<file path="src/rtl/cpu_pkg.sv">
// Shared CPU encodings: memory arbiter states, read/write strobe polarity and
// owner codes, plus the wait-counter width rule.
package cpu_pkg;

  localparam logic [1:0] ARB_IDLE   = 2'd0;
  localparam logic [1:0] ARB_ACCESS = 2'd1;
  localparam logic [1:0] ARB_DONE   = 2'd2;

  // Same polarity as the control unit's read_write line.
  localparam logic MEM_READ  = 1'b1;
  localparam logic MEM_WRITE = 1'b0;

  localparam logic OWN_IF = 1'b0;
  localparam logic OWN_D  = 1'b1;

  function automatic int cnt_width(input int wait_cycles);
    return (wait_cycles < 1) ? 1 : $clog2(wait_cycles + 1);
  endfunction

endpackage

</file>
<file path="src/rtl/mem_arbiter_wait_counter.sv">
// Loadable down-counter with a zero flag; times the ACCESS window of the
// memory arbiter. It stops at zero and is only refilled by a load.
module wait_counter #(
  parameter int WIDTH = 1
) (
  input  logic             clk,
  input  logic             reset,
  input  logic             load,
  input  logic [WIDTH-1:0] load_val,
  input  logic             dec,
  output logic             zero
);

  logic [WIDTH-1:0] count;

  always_ff @(posedge clk or negedge reset) begin
    if (!reset) begin
      count <= '0;
    end else if (load) begin
      count <= load_val;
    end else if (dec && (count != '0)) begin
      count <= count - WIDTH'(1);
    end
  end

  assign zero = (count == '0);

endmodule

</file>
<file path="src/rtl/mem_arbiter.sv">
// Arbitrates the single memory port between instruction fetch and load/store.
// Define MEM_ARB_RR_EN for round-robin ties; otherwise data has fixed priority.
module mem_arbiter
  import cpu_pkg::*;
#(
  parameter int ADDR_W      = 16,
  parameter int DATA_W      = 16,
  parameter int WAIT_CYCLES = 1
) (
  input  logic              clk,
  input  logic              reset,
  input  logic              if_req,
  input  logic [ADDR_W-1:0] if_addr,
  output logic              if_gnt,
  output logic              if_valid,
  output logic [DATA_W-1:0] if_rdata,
  input  logic              d_req,
  input  logic              d_rw,
  input  logic [ADDR_W-1:0] d_addr,
  input  logic [DATA_W-1:0] d_wdata,
  output logic              d_gnt,
  output logic              d_valid,
  output logic [DATA_W-1:0] d_rdata,
  output logic              mem_en,
  output logic              mem_rw,
  output logic [ADDR_W-1:0] mem_addr,
  output logic [DATA_W-1:0] mem_wdata,
  input  logic [DATA_W-1:0] mem_rdata,
  output logic              busy
);

  localparam int               CNT_W     = cnt_width(WAIT_CYCLES);
  localparam logic [CNT_W-1:0] WAIT_LOAD = CNT_W'(WAIT_CYCLES);

  logic [1:0] state;
  logic       owner;
  logic       lat_rw;
  logic       take;
  logic       pick_d;
  logic       cnt_zero;

  assign take = (state == ARB_IDLE) && (if_req || d_req);

`ifdef MEM_ARB_RR_EN
  logic last_owner;

  // On a tie the requester that did not win last time goes first.
  always_comb begin
    pick_d = d_req;
    if (if_req && d_req) begin
      pick_d = (last_owner == OWN_IF);
    end
  end

  always_ff @(posedge clk or negedge reset) begin
    if (!reset) begin
      last_owner <= OWN_D;
    end else if (take) begin
      last_owner <= pick_d ? OWN_D : OWN_IF;
    end
  end
`else
  assign pick_d = d_req;
`endif

  always_ff @(posedge clk or negedge reset) begin
    if (!reset) begin
      state     <= ARB_IDLE;
      owner     <= OWN_IF;
      lat_rw    <= MEM_READ;
      mem_addr  <= '0;
      mem_wdata <= '0;
      if_gnt    <= 1'b0;
      d_gnt     <= 1'b0;
      if_rdata  <= '0;
      d_rdata   <= '0;
    end else begin
      if_gnt <= 1'b0;
      d_gnt  <= 1'b0;
      case (state)
        ARB_IDLE: begin
          if (take) begin
            state <= ARB_ACCESS;
            if (pick_d) begin
              owner     <= OWN_D;
              lat_rw    <= d_rw;
              mem_addr  <= d_addr;
              mem_wdata <= d_wdata;
              d_gnt     <= 1'b1;
            end else begin
              owner    <= OWN_IF;
              lat_rw   <= MEM_READ;
              mem_addr <= if_addr;
              if_gnt   <= 1'b1;
            end
          end
        end
        // Memory data is only trusted on the final cycle of the window.
        ARB_ACCESS: begin
          if (cnt_zero) begin
            state <= ARB_DONE;
            if (lat_rw == MEM_READ) begin
              if (owner == OWN_D) begin
                d_rdata <= mem_rdata;
              end else begin
                if_rdata <= mem_rdata;
              end
            end
          end
        end
        ARB_DONE: state <= ARB_IDLE;
        default:  state <= ARB_IDLE;
      endcase
    end
  end

  wait_counter #(
    .WIDTH(CNT_W)
  ) u_wait_counter (
    .clk      (clk),
    .reset    (reset),
    .load     (take),
    .load_val (WAIT_LOAD),
    .dec      (state == ARB_ACCESS),
    .zero     (cnt_zero)
  );

  assign mem_en   = (state == ARB_ACCESS);
  assign mem_rw   = mem_en ? lat_rw : MEM_READ;
  assign if_valid = (state == ARB_DONE) && (owner == OWN_IF);
  assign d_valid  = (state == ARB_DONE) && (owner == OWN_D);
  assign busy     = (state != ARB_IDLE);

endmodule
</file>
<file path="config.mk">
export PLATFORM = ihp-sg13g2
export DESIGN_NAME = mem_arbiter
export DESIGN_NICKNAME = d
export VERILOG_FILES = /design/src/rtl/cpu_pkg.sv /design/src/rtl/mem_arbiter_wait_counter.sv /design/src/rtl/mem_arbiter.sv
export SDC_FILE = /design/constraint.sdc
export NUM_CORES = 1
export LEC_CHECK = 0
export BUFFER_PORTS_ARGS = -buffer_cell sg13g2_buf_2
export CORE_MARGIN = 20
export CORE_UTILIZATION = 30
export CTS_CLUSTER_SIZE = 4
export DETAILED_ROUTE_END_ITERATION = 10
export PLACE_DENSITY = 0.59
export SETUP_SLACK_MARGIN = 0.3
export SLEW_MARGIN = 20
export SYNTH_ARGS = -nofsm -noshare
export SYNTH_HDL_FRONTEND = slang
export SYNTH_SLANG_ARGS = --single-unit
</file>
<file path="constraint.sdc">
create_clock -name clk -period 1.42 [get_ports clk]
set_input_delay 0.284 -clock clk [delete_from_list [all_inputs] [get_ports clk]]
set_output_delay 0.284 -clock clk [all_outputs]
set_load 0.005 [all_outputs]
</file>
==> impl_metrics.py, run 1 <==
metrics = {
    "setup_path": {
        "critical_path.cell_chain": "nand2b_2 > inv_2 > nand2_2 > buf_2",
        "cp-start-kind": "register",
        "path_buf_inv": 2,
        "criticalPathCategory": "register to output pin",
        "reg2reg_to": "d_rdata[11]$_DFFE_PN0P_",
        "crit_path_start": "state[1]$_DFFE_PN0P_",
        "cp_top_family": "flip-flops",
        "setup.worst_path.end_class": "output pin",
        "arrival_ps": 820,
        "r2r_cells": 4,
        "cp.depth": 4,
        "crit_slowest_cell": "dfrbpq_2",
        "crit-reg2reg-launch": "state[1]$_DFFE_PN0P_",
        "cp_max_fo": 4,
        "slowest_delay_ps": 190,
        "critPathRequiredTime_ps": 1140,
        "worstSetupEndpoint": "mem_rw",
        "r2r_slack_ps": 370,
    },
    "pwr": {
        "powerDensity_nw_per_um2": 1120,
        "max-vdd-ir-drop_mv": 6.25,
        "p_leak_nw": 667,
    },
    "worst_hold_path": {
        "min-delay-path-class": "input pin to register",
    },
    "synth": {
        "ys_seq_area_share_pct": 66.3,
        "synth_common_cells": "mux2_1 (74), dfrbpq_1 (71), mux2_2 (6)",
        "synth_seq_cells": 71,
        "synth.most_common_cell": "mux2_1",
        "yosys_warnings": 1,
        "synth_nets": 251,
        "synth_top_cell_area_share_pct": 66.3,
        "synth_area_um2": 5250,
        "synth.distinct_cells": 17,
        "synth_compound_area_share_pct": 1.07,
        "synth-simple-area-share_pct": 2.46,
        "synth_area_leaders": "dfrbpq_1 (66%), mux2_1 (26%), mux2_2 (2.3%)",
        "synth_comb_area_leader": "multiplexers",
        "netlist_instances": 182,
        "yosys.area.top_type": "dfrbpq_1",
        "ys.flop_type": "dfrbpq_1",
        "syn_area_per_cell_um2": 28.8,
        "synthMuxAreaShare_pct": 27.9,
        "synthXorXnorAreaFrac_pct": 0,
    },
    "timing": {
        "finalSetupViolCount": 0,
        "hold_viol": 0,
        "finalCritPeriodShare_pct": 77.8,
        "fin_crit_ps": 1100,
        "slew_headroom_pct": 90.5,
        "max_clock_freq_mhz": 905,
        "skew_ps": 3.77,
        "slew_violations": 0,
        "drv_fanout": 1,
        "rsz0062_at_grt": "true",
        "worst_slew_pin_slew_ps": 239,
        "fin_tns_setup_ps": 0,
    },
    "final_layout": {
        "drive_above_1_share_pct": 49.5,
        "finalNetCount": 430,
        "antenna_cells": 0,
        "syn_to_final_growth_pct": 35.9,
        "finalCoreUtilization_pct": 42.0,
    },
    "route": {
        "vias": 1906,
        "drt_iter0_drc": 41,
        "vias_per_cell": 5.18,
        "wl_per_cell_um": 31.5,
        "ant_nets": 0,
        "drc": 0,
        "dr.pass1.iters": 4,
        "wl_mm": 11.6,
    },
    "floorplanning": {
        "initial_utilization_pct": 30.9,
        "n_tap_cell": 0,
        "core_region_area_um2": 17000,
        "die_y_um": 172,
        "die-area_um2": 29700,
        "fp.dieW_um": 172,
        "rows": 34,
        "pin_count": 140,
    },
    "global_routing": {
        "antenna_found_initial": 0,
        "grt_pass1_wl_mm": 16.5,
        "first_global_vias": 2252,
        "grt-ovfl-total": 0,
        "grt_usage_pct": 5.36,
        "grt_max_degree": 17,
    },
    "job": {
        "cap_violations": 0,
    },
    "place": {
        "routabilityCongestion": 0.557,
        "port_buffers": 139,
        "dpl.hpwl_mm": 9.42,
    },
    "clock_tree": {
        "clockBufferDepth": 2,
        "cts_htree_levels": 4,
        "cts_hold_buf": 0,
        "cts_buffers": 17,
        "root_buffer": "buf_4",
        "clk_pin_slew_ps": 30,
        "tritoncts": "done",
        "clkSinkCount": 71,
        "clock_latency_ps": 330,
    },
    "outcome": {
        "outcome": "finished with violations",
        "violations": "fanout limit",
    },
}
==> what timing repair did <==
action	CTS	global route
resized for setup	5	7
gates cloned	0	0
setup buffers	2	2
pin swaps	0	2
setup endpoints to repair	24	21
==> metal layers <==
metal | global-route usage, % | wire (um) | part of all wire, % | vias to the layer above
Metal1 | - | - | - | 1066
Metal5 | 0 | 0 | 0 | -
Metal3 | 9.86 | 5840 | 50 | 4
Metal2 | 11.8 | 5730 | 50 | 836
Metal4 | 0 | 5 | 0.043 | 0
==> kinds of logic (layout without fill, tap and decap cells) <==
| kind of cell | after synthesis | in the layout |
|---|---|---|
| multiplexers | 80 | 80 |
| flip-flops | 71 | 71 |
| buffers and inverters | 13 | 199 |
| AND/OR/NAND/NOR | 13 | 13 |
| AO/OA/AOI/OAI | 5 | 5 |
==> report_power, final <==
group          total, mW  switching [mW]  internal (mW)
combinational       2.15           0.765           1.38
clock               1.41           0.541          0.867
sequential          4.42           0.333           4.09
total               7.98            1.64           6.34
==> registers in the layout (all words and copies together) (netlist names) <==
register              cells
u_wait_counter.count      1
d_rdata                  16
owner                     1
if_rdata                 16
d_gnt                     1
if_gnt                    1
state                     2
lat_rw                    1
mem_wdata                16
mem_addr                 16
==> cells in the final DEF (no fill, tap or decap), drive strengths merged, types with 2 or more instances in the layout <==
cell      n
buf     185
mux2     80
dfrbpq   71
inv      14
nor2      5
a21o      3
nand2     3
o21ai     2
nor3      2
==> through the flow <==
step                hold WS, ps  total power, mW  cell area [um2]  instances  setup WS, ps
global placement            306             6.58             6620        338           278
global route               78.8             8.39             7130        368           256
CTS                        88.6             8.07             7090        366           284
floorplan                   277             5.45             5250        182           307
finish                      102             7.98             7130        368           315
detailed placement          309             6.59             6620        338           219
==> worst min-delay path by stage <==
stage / from / endpoint / slack, ps / cells after the start
after floorplan: u_wait_counter.count$_DFFE_PN0P_ / state[1]$_DFFE_PN0P_ / 280 / 1
after global placement: u_wait_counter.count$_DFFE_PN0P_ / state[1]$_DFFE_PN0P_ / 310 / 1
after detailed placement: d_rdata[10]$_DFFE_PN0P_ / d_rdata[10]$_DFFE_PN0P_ / 310 / 1
after CTS: d_rw / lat_rw$_DFFE_PN1P_ / 90 / 2
after global routing: d_rw / lat_rw$_DFFE_PN1P_ / 80 / 2
final: d_rw / lat_rw$_DFFE_PN1P_ / 100 / 2
==> layout make-up <==
type	instances	area (um2)
fill	1017	9840
clock inverter	9	49.0
clock buffer	17	392
sequential	71	3480
multi-input combinational	98	1670
timing repair buffer	168	1500
inverter	5	32.7
==> worst register-to-register path, delay by kind of cell (launching register included) <==
family	cells	stage delay (ps)
simple gates	2	410
flops	1	190
buf+inv	1	180
mux	1	160
Note: power is estimated with default switching activity, not from simulation.
==> run 2: changes to the inputs <==
--- a/config.mk
+++ b/config.mk
@@ -5,6 +5,7 @@
 export SDC_FILE = /design/constraint.sdc
 export NUM_CORES = 1
 export LEC_CHECK = 0
+export ABC_AREA = 1
 export BUFFER_PORTS_ARGS = -buffer_cell sg13g2_buf_2
 export CORE_MARGIN = 20
 export CORE_UTILIZATION = 30
==> constraint.sdc (replaced) <==
create_clock -name clk -period 1 [get_ports clk]
set_input_delay 0.2 -clock clk [delete_from_list [all_inputs] [get_ports clk]]
set_output_delay 0.2 -clock clk [all_outputs]
set_load 0.005 [all_outputs]
==> run 2 against run 1 <==
Hold slack got worse by 18 ps. Design area increased by 35%. The run still ends with fanout limit unresolved. Synthesized cell count increased by 99%. Synthesized area increased by 12%. Clock power grew 140%. Setup slack got worse by 310 ps. Largest cell class unchanged. Sequential share of layout area is 12 points lower. Via count up 69%. Die area is 9.5% higher.
==> impl_metrics.py, run 2 <==
metrics = {
    "floorplanning": {
        "core_region_area_um2": 19000,
        "initial_utilization_pct": 31.0,
        "pin_count": 140,
        "die-area_um2": 32500,
        "rows": 36,
        "n_tap_cell": 0,
        "die_y_um": 180,
        "fp.dieW_um": 180,
    },
    "global_routing": {
        "grt_usage_pct": 6.24,
        "antenna_found_initial": 0,
        "grt-ovfl-total": 0,
        "grt_max_degree": 17,
        "first_global_vias": 3401,
        "grt_pass1_wl_mm": 22.7,
    },
    "synth": {
        "synth_area_um2": 5900,
        "ys_seq_area_share_pct": 59.0,
        "synth.distinct_cells": 16,
        "ys.flop_type": "dfrbpq_1",
        "synth_seq_cells": 71,
        "synth_common_cells": "nand2_1 (102), dfrbpq_1 (71), inv_1 (54)",
        "synth_nets": 431,
        "yosys.area.top_type": "dfrbpq_1",
        "yosys_warnings": 1,
        "synth_top_cell_area_share_pct": 59.0,
        "synth.most_common_cell": "nand2_1",
        "netlist_instances": 362,
        "synth_area_leaders": "dfrbpq_1 (59%), nand2_1 (13%), o21ai_1 (8.0%)",
        "syn_area_per_cell_um2": 16.3,
    },
    "setup_path": {
        "critPathRequiredTime_ps": 800,
        "path_buf_inv": 4,
        "setup.worst_path.end_class": "output pin",
        "cp_top_family": "buffers and inverters",
        "r2r_slack_ps": 30,
        "crit_slowest_cell": "dfrbpq_2",
        "cp_max_fo": 4,
        "arrival_ps": 800,
        "criticalPathCategory": "register to output pin",
        "critical_path.cell_chain": "inv_2 > nor2_2 > buf_8 > buf_8 > buf_8",
        "slowest_delay_ps": 190,
        "cp-start-kind": "register",
        "cp_common_cell": "buf_8",
    },
    "timing": {
        "rsz0062_at_grt": "true",
        "finalCritPeriodShare_pct": 99.6,
        "slew_headroom_pct": 92.5,
        "timing.final.ws_setup_ps": 4.46,
        "fin_tns_setup_ps": 0,
        "timing.hold.ws_ps": 84.0,
        "fin_crit_ps": 996,
        "hold_viol": 0,
        "max_clock_freq_mhz": 1000,
        "slew_violations": 0,
        "worst_slew_pin_slew_ps": 187,
        "drv_fanout": 1,
        "finalSetupViolCount": 0,
        "skew_ps": 3.88,
    },
    "pwr": {
        "p_total_mw": 15.1,
        "max-vdd-ir-drop_mv": 19.7,
        "powerDensity_nw_per_um2": 1570,
        "p_leak_nw": 666,
    },
    "route": {
        "dr.pass1.iters": 4,
        "drt_iter0_drc": 86,
        "vias_per_cell": 4.99,
        "wl_mm": 15.0,
        "vias": 3223,
        "wl_per_cell_um": 23.2,
        "drc": 0,
        "ant_nets": 0,
    },
    "outcome": {
        "violations": "fanout limit",
        "outcome": "finished with violations",
    },
    "clock_tree": {
        "clkSinkCount": 71,
        "cts_htree_levels": 4,
        "cts_hold_buf": 0,
        "tritoncts": "done",
        "clock_latency_ps": 290,
        "cts_buffers": 17,
        "clk_pin_slew_ps": 30,
        "clockBufferDepth": 2,
        "root_buffer": "buf_8",
    },
    "final_layout": {
        "syn_to_final_growth_pct": 63.4,
        "final_cells": 646,
        "drive_above_1_share_pct": 46.7,
        "fin_area_um2": 9630,
        "mostFrequentLayoutCells": "buf_2 (143), buf_1 (101), nand2_1 (61), inv_1 (60), nand2_2 (54)",
        "n_fill_cell": 1109,
        "layout_commonest_cell": "buf_2",
        "antenna_cells": 0,
        "finalNetCount": 708,
        "finalCoreUtilization_pct": 50.7,
    },
    "place": {
        "dpl.hpwl_mm": 11.2,
        "dp_cells": 529,
        "port_buffers": 139,
        "placed_area_um2": 7530,
        "dp_worst_setup_slack_ps": 72.7,
        "routabilityCongestion": 0.573,
    },
    "job": {
        "cap_violations": 0,
    },
    "worst_hold_path": {
        "min-delay-path-class": "input pin to register",
    },
}
## run 2: tightest hold or removal path: cells and delay by family
family / cells / cell delay (ps)
AO/OA/AOI/OAI: 1 / 50
buffers and inverters: 2 / 90
## run 2: kinds of logic after synthesis
logic type / after synthesis / synth area share, %
AOI/OAI and AO/OA: 52 / 8.00
DFF: 71 / 59.0
and+or+nand+nor: 159 / 22.7
buffers and inverters: 80 / 10.3
## run 2: path summary, 6_finish.rpt
path	startpoint	cells after the start	to
max in group asynchronous	reset	3	mem_wdata[11]$_DFFE_PN0P_
max	state[0]$_DFFE_PN0P_	5	mem_en
min	d_wdata[14]	3	mem_wdata[14]$_DFFE_PN0P_
min in group asynchronous	reset	1	d_rdata[15]$_DFFE_PN0P_
max reg2reg	state[0]$_DFFE_PN0P_	9	d_rdata[4]$_DFFE_PN0P_
min reg2reg	u_wait_counter.count$_DFFE_PN0P_	1	state[1]$_DFFE_PN0P_
## run 2: what timing repair did
action / 4_1_cts / 5_1_grt
pin swaps: 5 / 1
setup buffers: 69 / 22
setup endpoints to repair: 139 / 142
resized for setup: 83 / 32
## run 2: per-layer routing
| metal | wire, um | share of wire (%) | up-vias | track usage, % |
|---|---|---|---|---|
| Metal4 | 70 | 0.47 | 0 | 0 |
| Metal5 | 0 | 0 | - | 0 |
| Metal2 | 8090 | 54 | 1420 | 15.1 |
| Metal1 | - | - | 1778 | - |
| Metal3 | 6820 | 46 | 25 | 10.4 |
## run 2: power by group
group / switching (mW) / total, mW / internal (mW)
sequential: 0.438 / 6.32 / 5.88
clock: 0.996 / 3.41 / 2.42
combinational: 2.37 / 5.41 / 3.04
## run 2: area by class of cell
| class | instances | area [um2] | area share, % |
|---|---|---|---|
| clock buffer | 17 | 749 | 7.78 |
| clock inverter | 9 | 49.0 | 0.509 |
| multi-input combinational | 211 | 1980 | 20.6 |
| sequential | 71 | 3550 | 36.8 |
| timing repair buffer | 282 | 2980 | 30.9 |
| inverter | 56 | 328 | 3.41 |
